===== src/rtl/seven_segment_decoder.sv =====
// Deglitches an 8-bit segment bus and decodes each newly stable glyph to BCD, checking digit/dp sequencing.
// Latency: results appear STABLE_CYCLES edges after seg_in settles. There is no backpressure; results are one-cycle pulses.
module seven_segment_decoder #(
    parameter int STABLE_CYCLES = 4,
    parameter bit CHECK_SEQ     = 1'b1,
    parameter int CNT_W         = 16
) (
    input  logic             CLOCK,
    input  logic             RESET,
    input  logic [7:0]       seg_in,
    output logic [3:0]       digit_out,
    output logic             digit_valid,
    output logic             pattern_err,
    output logic             seq_err,
    output logic             dp_err,
    output logic [CNT_W-1:0] digit_count,
    output logic [7:0]       err_count
);

    localparam int RUN_W = (STABLE_CYCLES < 2) ? 1 : $clog2(STABLE_CYCLES + 1);
    localparam logic [RUN_W-1:0] RUN_MAX = RUN_W'(STABLE_CYCLES);
    localparam logic [RUN_W-1:0] RUN_ONE = RUN_W'(1);

    logic [7:0]       sample_q;
    logic [RUN_W-1:0] run_cnt;
    logic [RUN_W-1:0] run_next;
    logic             restart;
    logic             accept_now;
    logic             accept_q;
    logic [7:0]       glyph_q;
    logic [3:0]       prev_code;
    logic             prev_dp;
    logic             have_prev;

    logic [3:0]       code;
    logic [3:0]       expect_code;
    logic             code_legal;
    logic             seq_hit;
    logic             dp_hit;
    logic             pat_hit;

    function automatic logic [3:0] decode(input logic [6:0] segs);
        logic [3:0] c;
        case (segs)
            7'h3F:   c = 4'd0;
            7'h06:   c = 4'd1;
            7'h5B:   c = 4'd2;
            7'h4F:   c = 4'd3;
            7'h66:   c = 4'd4;
            7'h6D:   c = 4'd5;
            7'h7D:   c = 4'd6;
            7'h07:   c = 4'd7;
            7'h7F:   c = 4'd8;
            7'h6F:   c = 4'd9;
            7'h79:   c = 4'hE;
            default: c = 4'hF;
        endcase
        return c;
    endfunction

    // A run fires only on the edge it reaches RUN_MAX, so a held glyph is accepted once.
    always_comb begin
        restart    = (seg_in != sample_q);
        run_next   = run_cnt;
        accept_now = 1'b0;
        if (restart) begin
            run_next = RUN_ONE;
        end else if (run_cnt != RUN_MAX) begin
            run_next = run_cnt + RUN_ONE;
        end
        accept_now = (run_next == RUN_MAX) && (restart || (run_cnt != RUN_MAX));
    end

    always_comb begin
        code        = decode(glyph_q[6:0]);
        code_legal  = (code <= 4'd9);
        expect_code = (prev_code == 4'd9) ? 4'd0 : prev_code + 4'd1;
        pat_hit     = (code == 4'hF);
        seq_hit     = CHECK_SEQ && have_prev && (prev_code <= 4'd9) && code_legal &&
                      (code != expect_code);
        dp_hit      = have_prev && (glyph_q[7] == prev_dp);
    end

    always_ff @(posedge CLOCK) begin
        if (RESET) begin
            sample_q    <= 8'h00;
            run_cnt     <= '0;
            accept_q    <= 1'b0;
            glyph_q     <= 8'h00;
            prev_code   <= 4'd0;
            prev_dp     <= 1'b0;
            have_prev   <= 1'b0;
            digit_out   <= 4'd0;
            digit_valid <= 1'b0;
            pattern_err <= 1'b0;
            seq_err     <= 1'b0;
            dp_err      <= 1'b0;
            digit_count <= '0;
            err_count   <= 8'd0;
        end else begin
            sample_q    <= seg_in;
            run_cnt     <= run_next;
            accept_q    <= accept_now;
            digit_valid <= 1'b0;
            pattern_err <= 1'b0;
            seq_err     <= 1'b0;
            dp_err      <= 1'b0;
            if (accept_now) begin
                glyph_q <= seg_in;
            end
            if (accept_q) begin
                digit_out   <= code;
                digit_valid <= 1'b1;
                pattern_err <= pat_hit;
                seq_err     <= seq_hit;
                dp_err      <= dp_hit;
                prev_code   <= code;
                prev_dp     <= glyph_q[7];
                have_prev   <= 1'b1;
                if (code_legal && (digit_count != {CNT_W{1'b1}})) begin
                    digit_count <= digit_count + 1'b1;
                end
                if ((pat_hit || seq_hit || dp_hit) && (err_count != 8'hFF)) begin
                    err_count <= err_count + 8'd1;
                end
            end
        end
    end

endmodule


===== config.mk =====
export PLATFORM = asap7
export DESIGN_NAME = seven_segment_decoder
export DESIGN_NICKNAME = d
export VERILOG_FILES = /design/src/rtl/seven_segment_decoder.sv
export SDC_FILE = /design/constraint.sdc
export NUM_CORES = 1
export LEC_CHECK = 0
export BUFFER_PORTS_ARGS = -buffer_cell BUFx4_ASAP7_75t_R
export CORE_UTILIZATION = 52
export CORNER = BC
export CTS_CLUSTER_DIAMETER = 40
export DETAILED_ROUTE_END_ITERATION = 8
export MAX_ROUTING_LAYER = M5
export PLACE_DENSITY_LB_ADDON = 0.08
export SYNTH_ARGS = -nofsm -noshare
export SYNTH_HDL_FRONTEND = slang
export SYNTH_SLANG_ARGS = --single-unit

===== constraint.sdc =====
# times in ps, capacitances in fF
create_clock -name CLOCK -period 270 [get_ports CLOCK]
set_input_delay 54 -clock CLOCK [delete_from_list [all_inputs] [get_ports CLOCK]]
set_output_delay 54 -clock CLOCK [all_outputs]
set_load 2 [all_outputs]

# Yosys cells after proc, flatten, opt, wreduce, memory -nomap -nowiden
# Cells that the tools add are included.
# classes
n_div	0
n_mux	5
n_mul	0
addsub	4
n_shift	0
magnitude_cmp	2
reduce_logical	13
bitwise_logic	1
n_eq_ne	20
# ops
cell	count
$eq A7 B7 Y1 const B	8
$pmux W4 S11	1
$add A16 B1 Y16 const B	1
$ne A16 B16 Y1 const B	1
$eq A7 B3 Y1 const B	2
$add A8 B1 Y8 const B	1
$eq A4 B4 Y1 const B	2
$le A4 B4 Y1 const B	2
$ne A8 B8 Y1	1
$ne A8 B8 Y1 const B	1
$eq A7 B6 Y1 const B	1
$logic_and A1 B1 Y1	7
$mux W3	2
$add A4 B1 Y4 const B	1
$mux W4	1
$ne A4 B4 Y1	1
$reduce_and A2 Y1	2
$add A3 B1 Y3 const B	1
$eq A3 B3 Y1 const B	1
$logic_or A1 B1 Y1	3
$ne A3 B3 Y1 const B	1
$reduce_or A2 Y1	1
$eq A1 B1 Y1	1
$mux W1	1
$not A1 Y1	1
# word_totals
latchBits	0
n_memories	0
rom_bits	0
inputBits	10
ramBits	0
reg_bits	54

# Logic depth before layout (Yosys ltp)
# Gate-level depths: netlist of run 1.
# depth
depth_word	9
mapped_depth	11
mapped_depth_nobuf	9

# Worst setup path before layout of run 1
# Ideal clock, no wire load.
# synth_path
kind	reg-to-reg
startpoint	reg glyph_q[6]
endpoint	reg digit_count[10]
t_required_ps	254.8
stages_incl_launch_ff	10
slack_ps	-34.5
setup_ps	15.2
period_less_slack_ps	304.5
arrival_ps	289.3
path_cell_list	DFFHQNx1 NOR2x2 AND5x2 AOI211x1 AND2x2 OR4x2 OR4x1 OR4x1 OAI21x1 AND3x2
# synth_via
elab_chain_len	5
word_cells_on_any_way	15
cone_classes	1 x order compare; 11 x eq/ne; 1 x mux; 2 x reduce/logical
# synth_lines
element	line	source
from (decl)	30	logic [7:0] glyph_q;
from (signal assigned)	109	glyph_q <= seg_in;
$eq A7 B7 Y1 (tied with other cells)	44	case (segs)
$pmux W4 S11 (*)	44	
$le A4 B4 Y1 (*)	76	code_legal = (code <= 4'd9);
$logic_and A1 B1 Y1 (*)	120	if (code_legal && (digit_count != {CNT_W{1'b1}})) begin
$reduce_and A2 Y1 (no line) (*)	n/a	
to (signal assigned)	121	digit_count <= digit_count + 1'b1;
to (decl)	16	output logic [CNT_W-1:0] digit_count,
# Mark *: on every way between the ends. The rest lies on a longest branch, timed or not.
# A chain may end at the register's enable or synchronous reset.

# Final worst setup path of run 1
# layout_path
startpoint	reg glyph_q[2]
endpoint	reg digit_count[10]
# Same word-level chain as after synthesis.

==> metrics.cfg, run 1 <==
[run_status]
status = complete, but fails checks
failed_checks = setup timing

[timing]
fmax_mhz = 3470
final_hold_viol_count = 0
fin_crit_sh = 1.07
fin_setup_tns_ps = -147
post-route-min-period_ps = 288
setup_violations = 14
worstMarginPinSlew_ps = 45.7
fin_ws_ps = -17.9
rsz0062_at_grt = true
drv_slew = 0
finClkSkew_ps = 4.15
maxSlewHeadroom = 0.857

[cells_and_area]
fin_nets = 404
fin_cells = 458
area_delta_synth_final_pct = 26.0
fin_area_um2 = 50.5
final_cell_mix = DFFHQNx1, BUFx3, INVx1
nFillCells = 420
drive_gt1_frac = 0.459
diodes = 0
layout_commonest_cell = DFFHQNx1

[global_route]
grt_pass1_vias = 2650
grt_pass1_wl_um = 1110
grt_util_all_layers = 0.0941
grt_max_degree = 28
overflow = 0

[synth]
syn_area_um2 = 40.1
ys_types = 36
syn_avg_cell_area_um2 = 0.130
synth_warnings = 1
ys_ff_latch = 54
syn_inst = 309
yosys.area.top_type = DFFHQNx1
synth_top_area_share = 0.393
synthTopCellsByArea = DFFHQNx1, NAND2x1, AND2x2, INVx1, XOR2x2
synth_nets = 319
yosysSeqAreaShare = 0.393

[clocking]
clock-root-buffer = BUFx2
cts_tree = built
htreeDepth = 2
cts_sinks = 54
cts_made_buffers = 5
cts_hold_buf = 0
cts.clk_slew.worst_paths_ps = 35
clk_latency_ps = 43
cts_max_path_buffers = 2

[route]
wire_per_inst_um = 1.42
via_per_inst = 6.10
antenna_left = 0
vias = 2792
wirelength_um = 651
drt_iter0_markers = 100
wl_m3_um = 305
dr_wl_m4_um = 41
wl_m2_um = 282
firstDrtPassIters = 2
drc = 0
highest_layer = M5

[critical_path]
start_kind = flop
crit_chain = OR4x1 > OR3x1 > AND4x2 > AND2x2 > OR4x2 > OR4x1 > OR4x1 > OAI21x1 > AND3x2
crit_path_end_kind = flop
cp_data_arrival_time_ps = 322
slowest_delay_ps = 56
crit_slowest_cell = DFFHQNx2
required_ps = 304
path_max_fanout = 6
cpMostUsedCell = OR4x1
setup.worst_path.class = reg -> reg

[placed_design]
dp_hpwl_um = 484
place_ws_ps = -23.4
dp_cells = 443
placed_area_um2 = 48.8
gp_routability_congestion = 0.553
numPortBuffers = 41

[worst_hold_path]
min_path_type = in -> reg

[floorplanning]
chipHeight_um = 10.8
chipWidth_um = 10.8
rows = 32
die_area_um2 = 116
start_util = 0.530
io_pins = 42
core_area_um2 = 75.6

[job]
maxCapViolations = 0

[pwr]
power_w = 0.000502
ir_drop_v = 0.00368
p_per_area_nw_per_um2 = 9940
leakage_nw = 38.5

worst paths after layout:
path	startpoint	endpoint	slack, ps	cells after the start
worst max-delay path	glyph_q[2]$_SDFFE_PP0P_	digit_count[10]$_SDFFE_PP0P_	-18	9
worst min-delay path	RESET	have_prev$_SDFFE_PP0P_	25	2
worst max register to register	glyph_q[2]$_SDFFE_PP0P_	digit_count[10]$_SDFFE_PP0P_	-18	9
worst min register to register	have_prev$_SDFFE_PP0P_	have_prev$_SDFFE_PP0P_	42	1
logic make-up (layout without fill, tap and decap cells):
family / Yosys count / count (layout) / share of synthesized area
and+or+nand+nor: 120 / 120 / 0.287
AOI/OAI and AO/OA: 50 / 51 / 0.138
DFF: 54 / 54 / 0.393
buffers and inverters: 62 / 146 / 0.0895
xor gates and xnor gates: 23 / 23 / 0.0927
cell type report:
type,count,area (um^2),share of cell area
flip-flops and latches,54,15.8,0.313
clock buffers,7,0.875,0.0173
multi-input cells,194,20.9,0.414
repair buffers,94,9.05,0.179
well taps,64,1.87,0.0370
inverters,45,2.00,0.0395
worst max-delay path, delay by kind of cell (launching register included):
family,cells,cell delay (ps)
compound gates,1,11
flops,1,56
simple gates,8,210
power breakdown:
group / leakage [nW] / switching [W] / internal, W / total (W)
registers: 8.99 / 0.00000154 / 0.000301 / 0.000303
clock network: 0.718 / 0.0000955 / 0.0000796 / 0.000175
logic: 28.8 / 0.00000948 / 0.0000144 / 0.0000239
total: 38.5 / 0.000106 / 0.000395 / 0.000502
synthesized netlist by cell type:
cell / n
DFFHQNx1: 54
INVx1: 44
NAND2x1: 25
AND2x2: 23
AND3x1: 17
AO21x1: 13
OA211x2: 13
OR4x1: 13
XOR2x2: 11
BUFx2: 10
NOR2x1: 10
XNOR2x2: 10
AOI21x1: 7
OAI21x1: 7
OR3x1: 7
AND4x1: 6
OA21x2: 6
OR2x2: 5
BUFx6f: 4
AND5x1: 3
NOR3x1: 3
OR5x1: 3
BUFx3: 2
AND3x2: 1
AND4x2: 1
AND5x2: 1
AO221x1: 1
AO32x1: 1
AOI211x1: 1
AOI221x1: 1
BUFx4f: 1
INVx2: 1
NOR2x2: 1
OR4x2: 1
XNOR2x1: 1
XOR2x1: 1
timing repair:
action                     4_1_cts  5_1_grt
gates cloned                     1        0
setup endpoints to repair       14       17
pin swaps                       12        6
setup buffers                    5        2
resized for setup                4        1
routing by layer:
metal	GRT usage	up-vias
M4	0.0207	21
M3	0.142	97
M2	0.172	1481
M6	-	0
M7	-	-
M1	-	1193
M5	0.0178	0
state kept, by name (all words and copies together), names as in the netlist, 3 cells and up:
name / count
digit_count: 16
err_count: 8
glyph_q: 8
prev_code: 4
run_cnt: 3
sample_q: 8
per-stage QoR:
step / hold WS (ps) / utilization
after floorplan: 38.1 / -
after global placement: 39.8 / 0.645
after detailed placement: 40.4 / 0.645
after CTS: 24.1 / 0.665
after global routing: 22.8 / 0.668
final: 24.9 / 0.668
No activity file was read; power rests on OpenSTA's default activity.
==> run 2: changes to the inputs <==
--- a/config.mk
+++ b/config.mk
@@ -6,7 +6,7 @@
 export NUM_CORES = 1
 export LEC_CHECK = 0
 export BUFFER_PORTS_ARGS = -buffer_cell BUFx4_ASAP7_75t_R
-export CORE_UTILIZATION = 52
+export CORE_UTILIZATION = 58
 export CORNER = BC
 export CTS_CLUSTER_DIAMETER = 40
 export DETAILED_ROUTE_END_ITERATION = 8
==> constraint.sdc (replaced) <==
# times in ps, capacitances in fF
create_clock -name CLOCK -period 320 [get_ports CLOCK]
set_input_delay 64 -clock CLOCK [delete_from_list [all_inputs] [get_ports CLOCK]]
set_output_delay 64 -clock CLOCK [all_outputs]
set_load 2 [all_outputs]
==> run 2 against run 1 <==
The flow now finishes without violations. Register-to-register slack improved by 27 ps. Combinational power decreased by 16%. Non-clock buffer count fell by 36. Critical path depth rose by 1. Sequential cell count did not move. Critical path type unchanged. Largest power group unchanged.
==> metrics.cfg, run 2 (synthesized netlist as in run 1, its figures left out) <==
[timing]
rsz0062_at_grt = false  ; was true
worstMarginPinSlew_ps = 112  ; was 45.7 ps
fmax_mhz = 3220  ; was 3470 MHz
drv_slew = 0  ; unchanged
maxSlewHeadroom = 0.649  ; was 0.857
setup_violations = 0  ; was 14
post-route-min-period_ps = 311  ; was 288 ps
final_hold_viol_count = 0  ; unchanged
finClkSkew_ps = 4.38  ; was 4.15 ps
fin_crit_sh = 0.972  ; was 1.07
fin_setup_tns_ps = 0  ; was -147 ps

[global_route]
grt_pass1_wl_um = 1040  ; was 1110 um
grt_pass1_vias = 2442  ; was 2650
grt_util_all_layers = 0.0928  ; was 0.0941
overflow = 0  ; unchanged
grt_max_degree = 25  ; was 28

[critical_path]
required_ps = 354  ; was 304 ps
rr_worst_depth = 10  ; was 9
critPathTopFamily = simple AND/OR/NAND/NOR gates  ; unchanged
crit_chain = BUFx6f > NAND2x1 > OR4x1 > AND4x2 > AND2x2 > OR4x2 > OR4x1 > OR4x1 > OAI21x1 > AND3x2  ; was OR4x1 > OR3x1 > AND4x2 > AND2x2 > OR4x2 > OR4x1 > OR4x1 > OAI21x1 > AND3x2
reg2reg_from = glyph_q[4]$_SDFFE_PP0P_  ; was glyph_q[2]$_SDFFE_PP0P_
cp_num_buf_inv = 1  ; was 0
rrSetupSlack_ps = 9  ; was -18 ps
slowest_delay_ps = 56  ; about the same
cpMostUsedCell = OR4x1  ; unchanged
start_kind = flop  ; unchanged
r2r_end = digit_count[10]$_SDFFE_PP0P_  ; unchanged
cp_data_arrival_time_ps = 345  ; was 322 ps
setup.worst_path.class = reg -> reg  ; unchanged
crit_path_end_kind = flop  ; unchanged
crit_slowest_cell = DFFHQNx1  ; was DFFHQNx2
path_max_fanout = 7  ; was 6

[route]
wire_per_inst_um = 1.42  ; about the same
antenna_left = 0  ; unchanged
drt_iter0_markers = 32  ; was 100
vias = 2568  ; was 2792
wirelength_um = 594  ; was 651 um
firstDrtPassIters = 3  ; was 2
via_per_inst = 6.16  ; was 6.10
drc = 0  ; unchanged

[cells_and_area]
drive_gt1_frac = 0.398  ; was 0.459
layout_commonest_cell = DFFHQNx1  ; unchanged
top_register = digit_count  ; unchanged
largest_register_ffs = 16  ; unchanged
nFillCells = 376  ; was 420
fin_nets = 367  ; was 404
final_cell_mix = DFFHQNx1, INVx1, BUFx4  ; was DFFHQNx1, BUFx3, INVx1
area_delta_synth_final_pct = 16.8  ; was 26.0%
fin_area_um2 = 46.8  ; was 50.5 um^2
diodes = 0  ; unchanged

[placed_design]
gp_routability_congestion = 0.568  ; was 0.553
placed_area_um2 = 45.7  ; was 48.8 um^2
numPortBuffers = 41  ; unchanged
dp_hpwl_um = 466  ; was 484 um

[pwr]
ir_drop_v = 0.00230  ; was 0.00368 V
p_per_area_nw_per_um2 = 8620  ; was 9940 nW/um^2
power_w = 0.000404  ; was 0.000502 W
leakage_nw = 32.6  ; was 38.5 nW

[floorplanning]
io_pins = 42  ; unchanged
chipWidth_um = 10.3  ; was 10.8 um
die_area_um2 = 106  ; was 116 um^2
rows = 30  ; was 32
core_area_um2 = 66.9  ; was 75.6 um^2
chipHeight_um = 10.3  ; was 10.8 um
start_util = 0.599  ; was 0.530

[worst_hold_path]
min_to = have_prev$_SDFFE_PP0P_  ; unchanged
worstHoldStart = RESET  ; unchanged
min_path_cells = 2  ; unchanged
min_path_type = in -> reg  ; unchanged

[clocking]
cts_made_buffers = 5  ; unchanged
cts.clk_slew.worst_paths_ps = 35  ; about the same
htreeDepth = 2  ; unchanged
cts_hold_buf = 0  ; unchanged
cts_tree = built  ; unchanged
cts_sinks = 54  ; unchanged
clk_latency_ps = 43  ; about the same
clock-root-buffer = BUFx2  ; unchanged
cts_max_path_buffers = 2  ; unchanged

[run_status]
status = complete, no violations  ; was complete, but fails checks

[job]
maxCapViolations = 0  ; unchanged

run 2: routing by layer:
metal / global-route usage / part of all wire / wire length [um] / vias up
M1: - / - / - / 1117
M2: 0.161 / 0.44 / 260 / 1343
M3: 0.147 / 0.50 / 296 / 83
M4: 0.0180 / 0.040 / 24 / 25
M5: 0.0187 / 0.020 / 12 / 0
M6: - / 0 / 0 / 0
M7: - / 0 / 0 / -
run 2: where the power goes:
| part | switching, W | internal (W) |
|---|---|---|
| logic | 0.00000782 | 0.0000121 |
| registers | 0.00000132 | 0.000254 |
| clock network | 0.0000820 | 0.0000462 |
| total | 0.0000911 | 0.000313 |
run 2: final cells by class:
cell class,count,area (um^2),area share
multi-input combinational,193,20.8,0.443
sequential,54,15.8,0.337
timing repair buffer,58,5.85,0.125
inverter,45,1.98,0.0423
tap,60,1.75,0.0373
clock buffer,6,0.598,0.0128
clock inverter,1,0.117,0.00249
run 2: how the worst max path moves through the flow:
stage / start / to / depth (start not counted)
finish: glyph_q[4]$_SDFFE_PP0P_ / digit_count[10]$_SDFFE_PP0P_ / 10
global route: glyph_q[2]$_SDFFE_PP0P_ / digit_count[10]$_SDFFE_PP0P_ / 9
floorplan: glyph_q[6]$_SDFFE_PP0P_ / digit_count[10]$_SDFFE_PP0P_ / 9
global placement: glyph_q[2]$_SDFFE_PP0P_ / digit_count[10]$_SDFFE_PP0P_ / 9
CTS: glyph_q[2]$_SDFFE_PP0P_ / digit_count[10]$_SDFFE_PP0P_ / 9
detailed placement: glyph_q[2]$_SDFFE_PP0P_ / digit_count[10]$_SDFFE_PP0P_ / 9
run 2: through the flow:
step	cells	utilization	hold slack [ps]	worst slack, ps
3_3_place_gp	405	0.682	39.9	6.63
4_1_cts	412	0.693	34.2	3.78
6_report	417	0.700	34.8	9.11
2_1_floorplan	309	-	38.1	15.5
5_1_grt	417	0.700	33.4	1.83
3_5_place_dp	405	0.682	40.4	1.87
run 2: what timing repair did:
item                       4_1_cts  5_1_grt
gates resized for setup          1        2
setup endpoints to repair        1        3
setup buffers                    0        5
pin swaps                        0        0
run 2: worst reg2reg max path, delay by kind of cell, from the launching register on:
family | cells | stage delay (ps)
buffers and inverters | 1 | 20
AND/OR/NAND/NOR | 8 | 214
AO/OA/AOI/OAI | 1 | 12
flip-flops | 1 | 56
==> run 3: changes to the inputs <==
--- a/config.mk
+++ b/config.mk
@@ -5,8 +5,9 @@
 export SDC_FILE = /design/constraint.sdc
 export NUM_CORES = 1
 export LEC_CHECK = 0
+export ABC_AREA = 1
 export BUFFER_PORTS_ARGS = -buffer_cell BUFx4_ASAP7_75t_R
-export CORE_UTILIZATION = 58
+export CORE_UTILIZATION = 59
 export CORNER = BC
 export CTS_CLUSTER_DIAMETER = 40
 export DETAILED_ROUTE_END_ITERATION = 8
==> run 3 against run 2 <==
Non-clock buffer count is 15 lower. Synthesized cell count is 25% higher. Register-to-register slack better by 13 ps. Clock power is 5% higher. Design area is 18% higher. Combinational power is 8% higher. Global-route usage is 0.12 points lower. Sequential share of layout area is 5.3 points lower. First-iteration DRC count is 81% higher. Critical endpoint is now digit_count[7]$_SDFFE_PP0P_.
==> metrics.cfg, run 3 <==
[run_status]
status = complete, no violations  ; unchanged

[timing]
fin_crit_sh = 0.931  ; was 0.972
finClkSkew_ps = 5.03  ; was 4.38 ps
rsz0062_at_grt = false  ; unchanged
drv_slew = 0  ; unchanged
setup_violations = 0  ; unchanged
fin_setup_tns_ps = 0  ; unchanged
maxSlewHeadroom = 0.629  ; was 0.649
final_hold_viol_count = 0  ; unchanged
fmax_mhz = 3360  ; was 3220 MHz
worstMarginPinSlew_ps = 119  ; was 112 ps
post-route-min-period_ps = 298  ; was 311 ps

[route]
drc = 0  ; unchanged
wl_m3_um = 340  ; was 296 um
wl_m2_um = 295  ; was 260 um
vias = 2941  ; was 2568
wirelength_um = 681  ; was 594 um
firstDrtPassIters = 3  ; unchanged
drt_iter0_markers = 58  ; was 32
dr_wl_m4_um = 26  ; was 24 um
via_per_inst = 6.04  ; was 6.16
wire_per_inst_um = 1.40  ; was 1.42 um
antenna_left = 0  ; unchanged

[critical_path]
rr_worst_depth = 11  ; was 10
setup.worst_path.class = reg -> reg  ; unchanged
path_max_fanout = 30  ; was 7
crit_start = digit_count[0]$_SDFFE_PP0P_  ; was glyph_q[4]$_SDFFE_PP0P_
required_ps = 352  ; was 354 ps
cp_data_arrival_time_ps = 330  ; was 345 ps
r2r_end = digit_count[7]$_SDFFE_PP0P_  ; was digit_count[10]$_SDFFE_PP0P_
slowest_delay_ps = 59  ; was 56 ps
crit_path_end_kind = flop  ; unchanged
crit_chain = NOR2x2 > AND4x1 > NAND2x1 > NOR2x1 > AND2x2 > AND3x4 > NAND2x1 > NOR2x1 > NAND2x2 > AO21x1 > AOI21x1  ; was BUFx6f > NAND2x1 > OR4x1 > AND4x2 > AND2x2 > OR4x2 > OR4x1 > OR4x1 > OAI21x1 > AND3x2
rrSetupSlack_ps = 22  ; was 9 ps
reg2reg_from = digit_count[0]$_SDFFE_PP0P_  ; was glyph_q[4]$_SDFFE_PP0P_
start_kind = flop  ; unchanged
crit_slowest_cell = DFFHQNx1  ; unchanged

[cells_and_area]
fin_nets = 430  ; was 367
fin_area_um2 = 55.5  ; was 46.8 um^2
layout_commonest_cell = DFFHQNx1  ; unchanged
nFillCells = 457  ; was 376
largest_register_ffs = 16  ; unchanged
diodes = 0  ; unchanged
drive_gt1_frac = 0.363  ; was 0.398
area_delta_synth_final_pct = 11.1  ; was 16.8%
final_core_util = 0.682  ; was 0.700
final_cell_mix = DFFHQNx1, INVx1, BUFx4  ; unchanged
top_register = digit_count  ; unchanged

[floorplanning]
io_pins = 42  ; unchanged
core_area_um2 = 81.3  ; was 66.9 um^2
chipWidth_um = 11.2  ; was 10.3 um
rows = 33  ; was 30
start_util = 0.614  ; was 0.599
chipHeight_um = 11.2  ; was 10.3 um
die_area_um2 = 125  ; was 106 um^2

[synth]
synth_comb_area_leader = simple AND/OR/NAND/NOR gates  ; unchanged
synth_common_cells = DFFHQNx1, INVx1, NOR2x1, NAND2x1, XOR2x2  ; was DFFHQNx1, INVx1, NAND2x1, AND2x2, AND3x1
synth-simple-area-share = 0.314  ; was 0.287
synth-compound-area-share = 0.181  ; was 0.138
yosys.area.top_type = DFFHQNx1  ; unchanged
synth_warnings = 1  ; unchanged
synthTopCellsByArea = DFFHQNx1, XOR2x2, NOR2x1, NAND3x1, NAND2x1  ; was DFFHQNx1, NAND2x1, AND2x2, INVx1, XOR2x2
syn_inst = 386  ; was 309
synthAdderAreaFrac = 0  ; unchanged
syn_avg_cell_area_um2 = 0.129  ; was 0.130 um^2
yosysMostFrequentCell = DFFHQNx1  ; unchanged
ys_types = 29  ; was 36
synth_nets = 396  ; was 319
synth_top_area_share = 0.315  ; was 0.393
ys_ff_latch = 54  ; unchanged
syn_area_um2 = 49.9  ; was 40.1 um^2
yosysSeqAreaShare = 0.315  ; was 0.393
synth_flop_cell = DFFHQNx1  ; unchanged
ys_async_sr_fraction = 0  ; unchanged
synth_xor_area_frac = 0.103  ; was 0.0927

[worst_hold_path]
min_path_cells = 2  ; unchanged
worstHoldStart = seg_in[5]  ; was RESET
min_to = sample_q[5]$_SDFF_PP0_  ; was have_prev$_SDFFE_PP0P_
min_path_type = in -> reg  ; unchanged

[clocking]
clock-root-buffer = BUFx2  ; unchanged
cts.clk_slew.worst_paths_ps = 38  ; was 35 ps
cts_resized = 0  ; was 1
htreeDepth = 2  ; unchanged
cts_setup_buffers = 0  ; unchanged
cts_tree = built  ; unchanged
cts_hold_buf = 0  ; unchanged
clk_latency_ps = 44  ; was 43 ps
cts_max_path_buffers = 2  ; unchanged
cts_made_buffers = 5  ; unchanged
cts_sinks = 54  ; unchanged

[global_route]
grt_pass1_wl_um = 1190  ; was 1040 um
grt_util_all_layers = 0.0917  ; was 0.0928
grt_max_degree = 32  ; was 25
overflow = 0  ; unchanged
grt_pass1_vias = 2814  ; was 2442

[placed_design]
placed_area_um2 = 54.7  ; was 45.7 um^2
dp_hpwl_um = 529  ; was 466 um
gp_routability_congestion = 0.545  ; was 0.568
numPortBuffers = 41  ; unchanged

[job]
maxCapViolations = 0  ; unchanged

[pwr]
ir_drop_v = 0.00232  ; was 0.00230 V
leakage_nw = 36.7  ; was 32.6 nW
p_per_area_nw_per_um2 = 7420  ; was 8620 nW/um^2

run 3: through the flow:
stage          power [W]  worst slack (ps)  hold WS, ps  std cells
2_1_floorplan   0.000281              64.5         36.5        386
3_3_place_gp    0.000287              36.9         37.2        479
3_5_place_dp    0.000287              33.6         37.9        479
4_1_cts         0.000415              24.3         34.1        487
5_1_grt         0.000421              12.6         32.1        487
6_report        0.000412              22.0         35.0        487
run 3: where the power goes:
group / switching (W) / internal [W] / leakage (nW)
Clock: 0.0000862 / 0.0000483 / 0.593
Sequential: 0.00000112 / 0.000254 / 8.85
Combinational: 0.00000960 / 0.0000120 / 27.2
Total: 0.0000969 / 0.000315 / 36.7
run 3: how the worst max path moves through the flow:
stage,endpoint,slack [ps]
2_1_floorplan,err_count[1]$_SDFFE_PP0P_,65
3_3_place_gp,digit_count[9]$_SDFFE_PP0P_,37
3_5_place_dp,digit_count[13]$_SDFFE_PP0P_,34
4_1_cts,digit_count[8]$_SDFFE_PP0P_,24
5_1_grt,digit_count[7]$_SDFFE_PP0P_,13
6_report,digit_count[7]$_SDFFE_PP0P_,22
run 3: logic make-up after synthesis:
| kind of cell | after synthesis |
|---|---|
| and+or+nand+nor | 143 |
| DFF | 54 |
| AOI/OAI and AO/OA | 85 |
| xor gates and xnor gates | 32 |
| buffers and inverters | 72 |
run 3: layer usage:
layer  part of all wire  vias up  GRT usage
M1                    -     1280          -
M2                 0.43     1579      0.161
M3                 0.50       61      0.144
M4                0.038       21     0.0179
M5                0.026        0     0.0179
M6                    0        0          -
M7                    0        -          -
run 3: area by class of cell:
| cell class | instances | area [um^2] | area share |
|---|---|---|---|
| repair buffers | 43 | 4.48 | 0.0807 |
| clock inverters | 2 | 0.190 | 0.00342 |
| inverters | 56 | 2.67 | 0.0481 |
| flip-flops and latches | 54 | 15.7 | 0.284 |
| clock buffers | 6 | 0.598 | 0.0108 |
| well taps | 66 | 1.92 | 0.0347 |
| multi-input cells | 260 | 29.9 | 0.539 |
run 3: critical path, delay by kind of cell (launching register included):
| kind | cells | cell delay (ps) |
|---|---|---|
| compound gates | 2 | 41 |
| flops | 1 | 59 |
| simple gates | 9 | 180 |
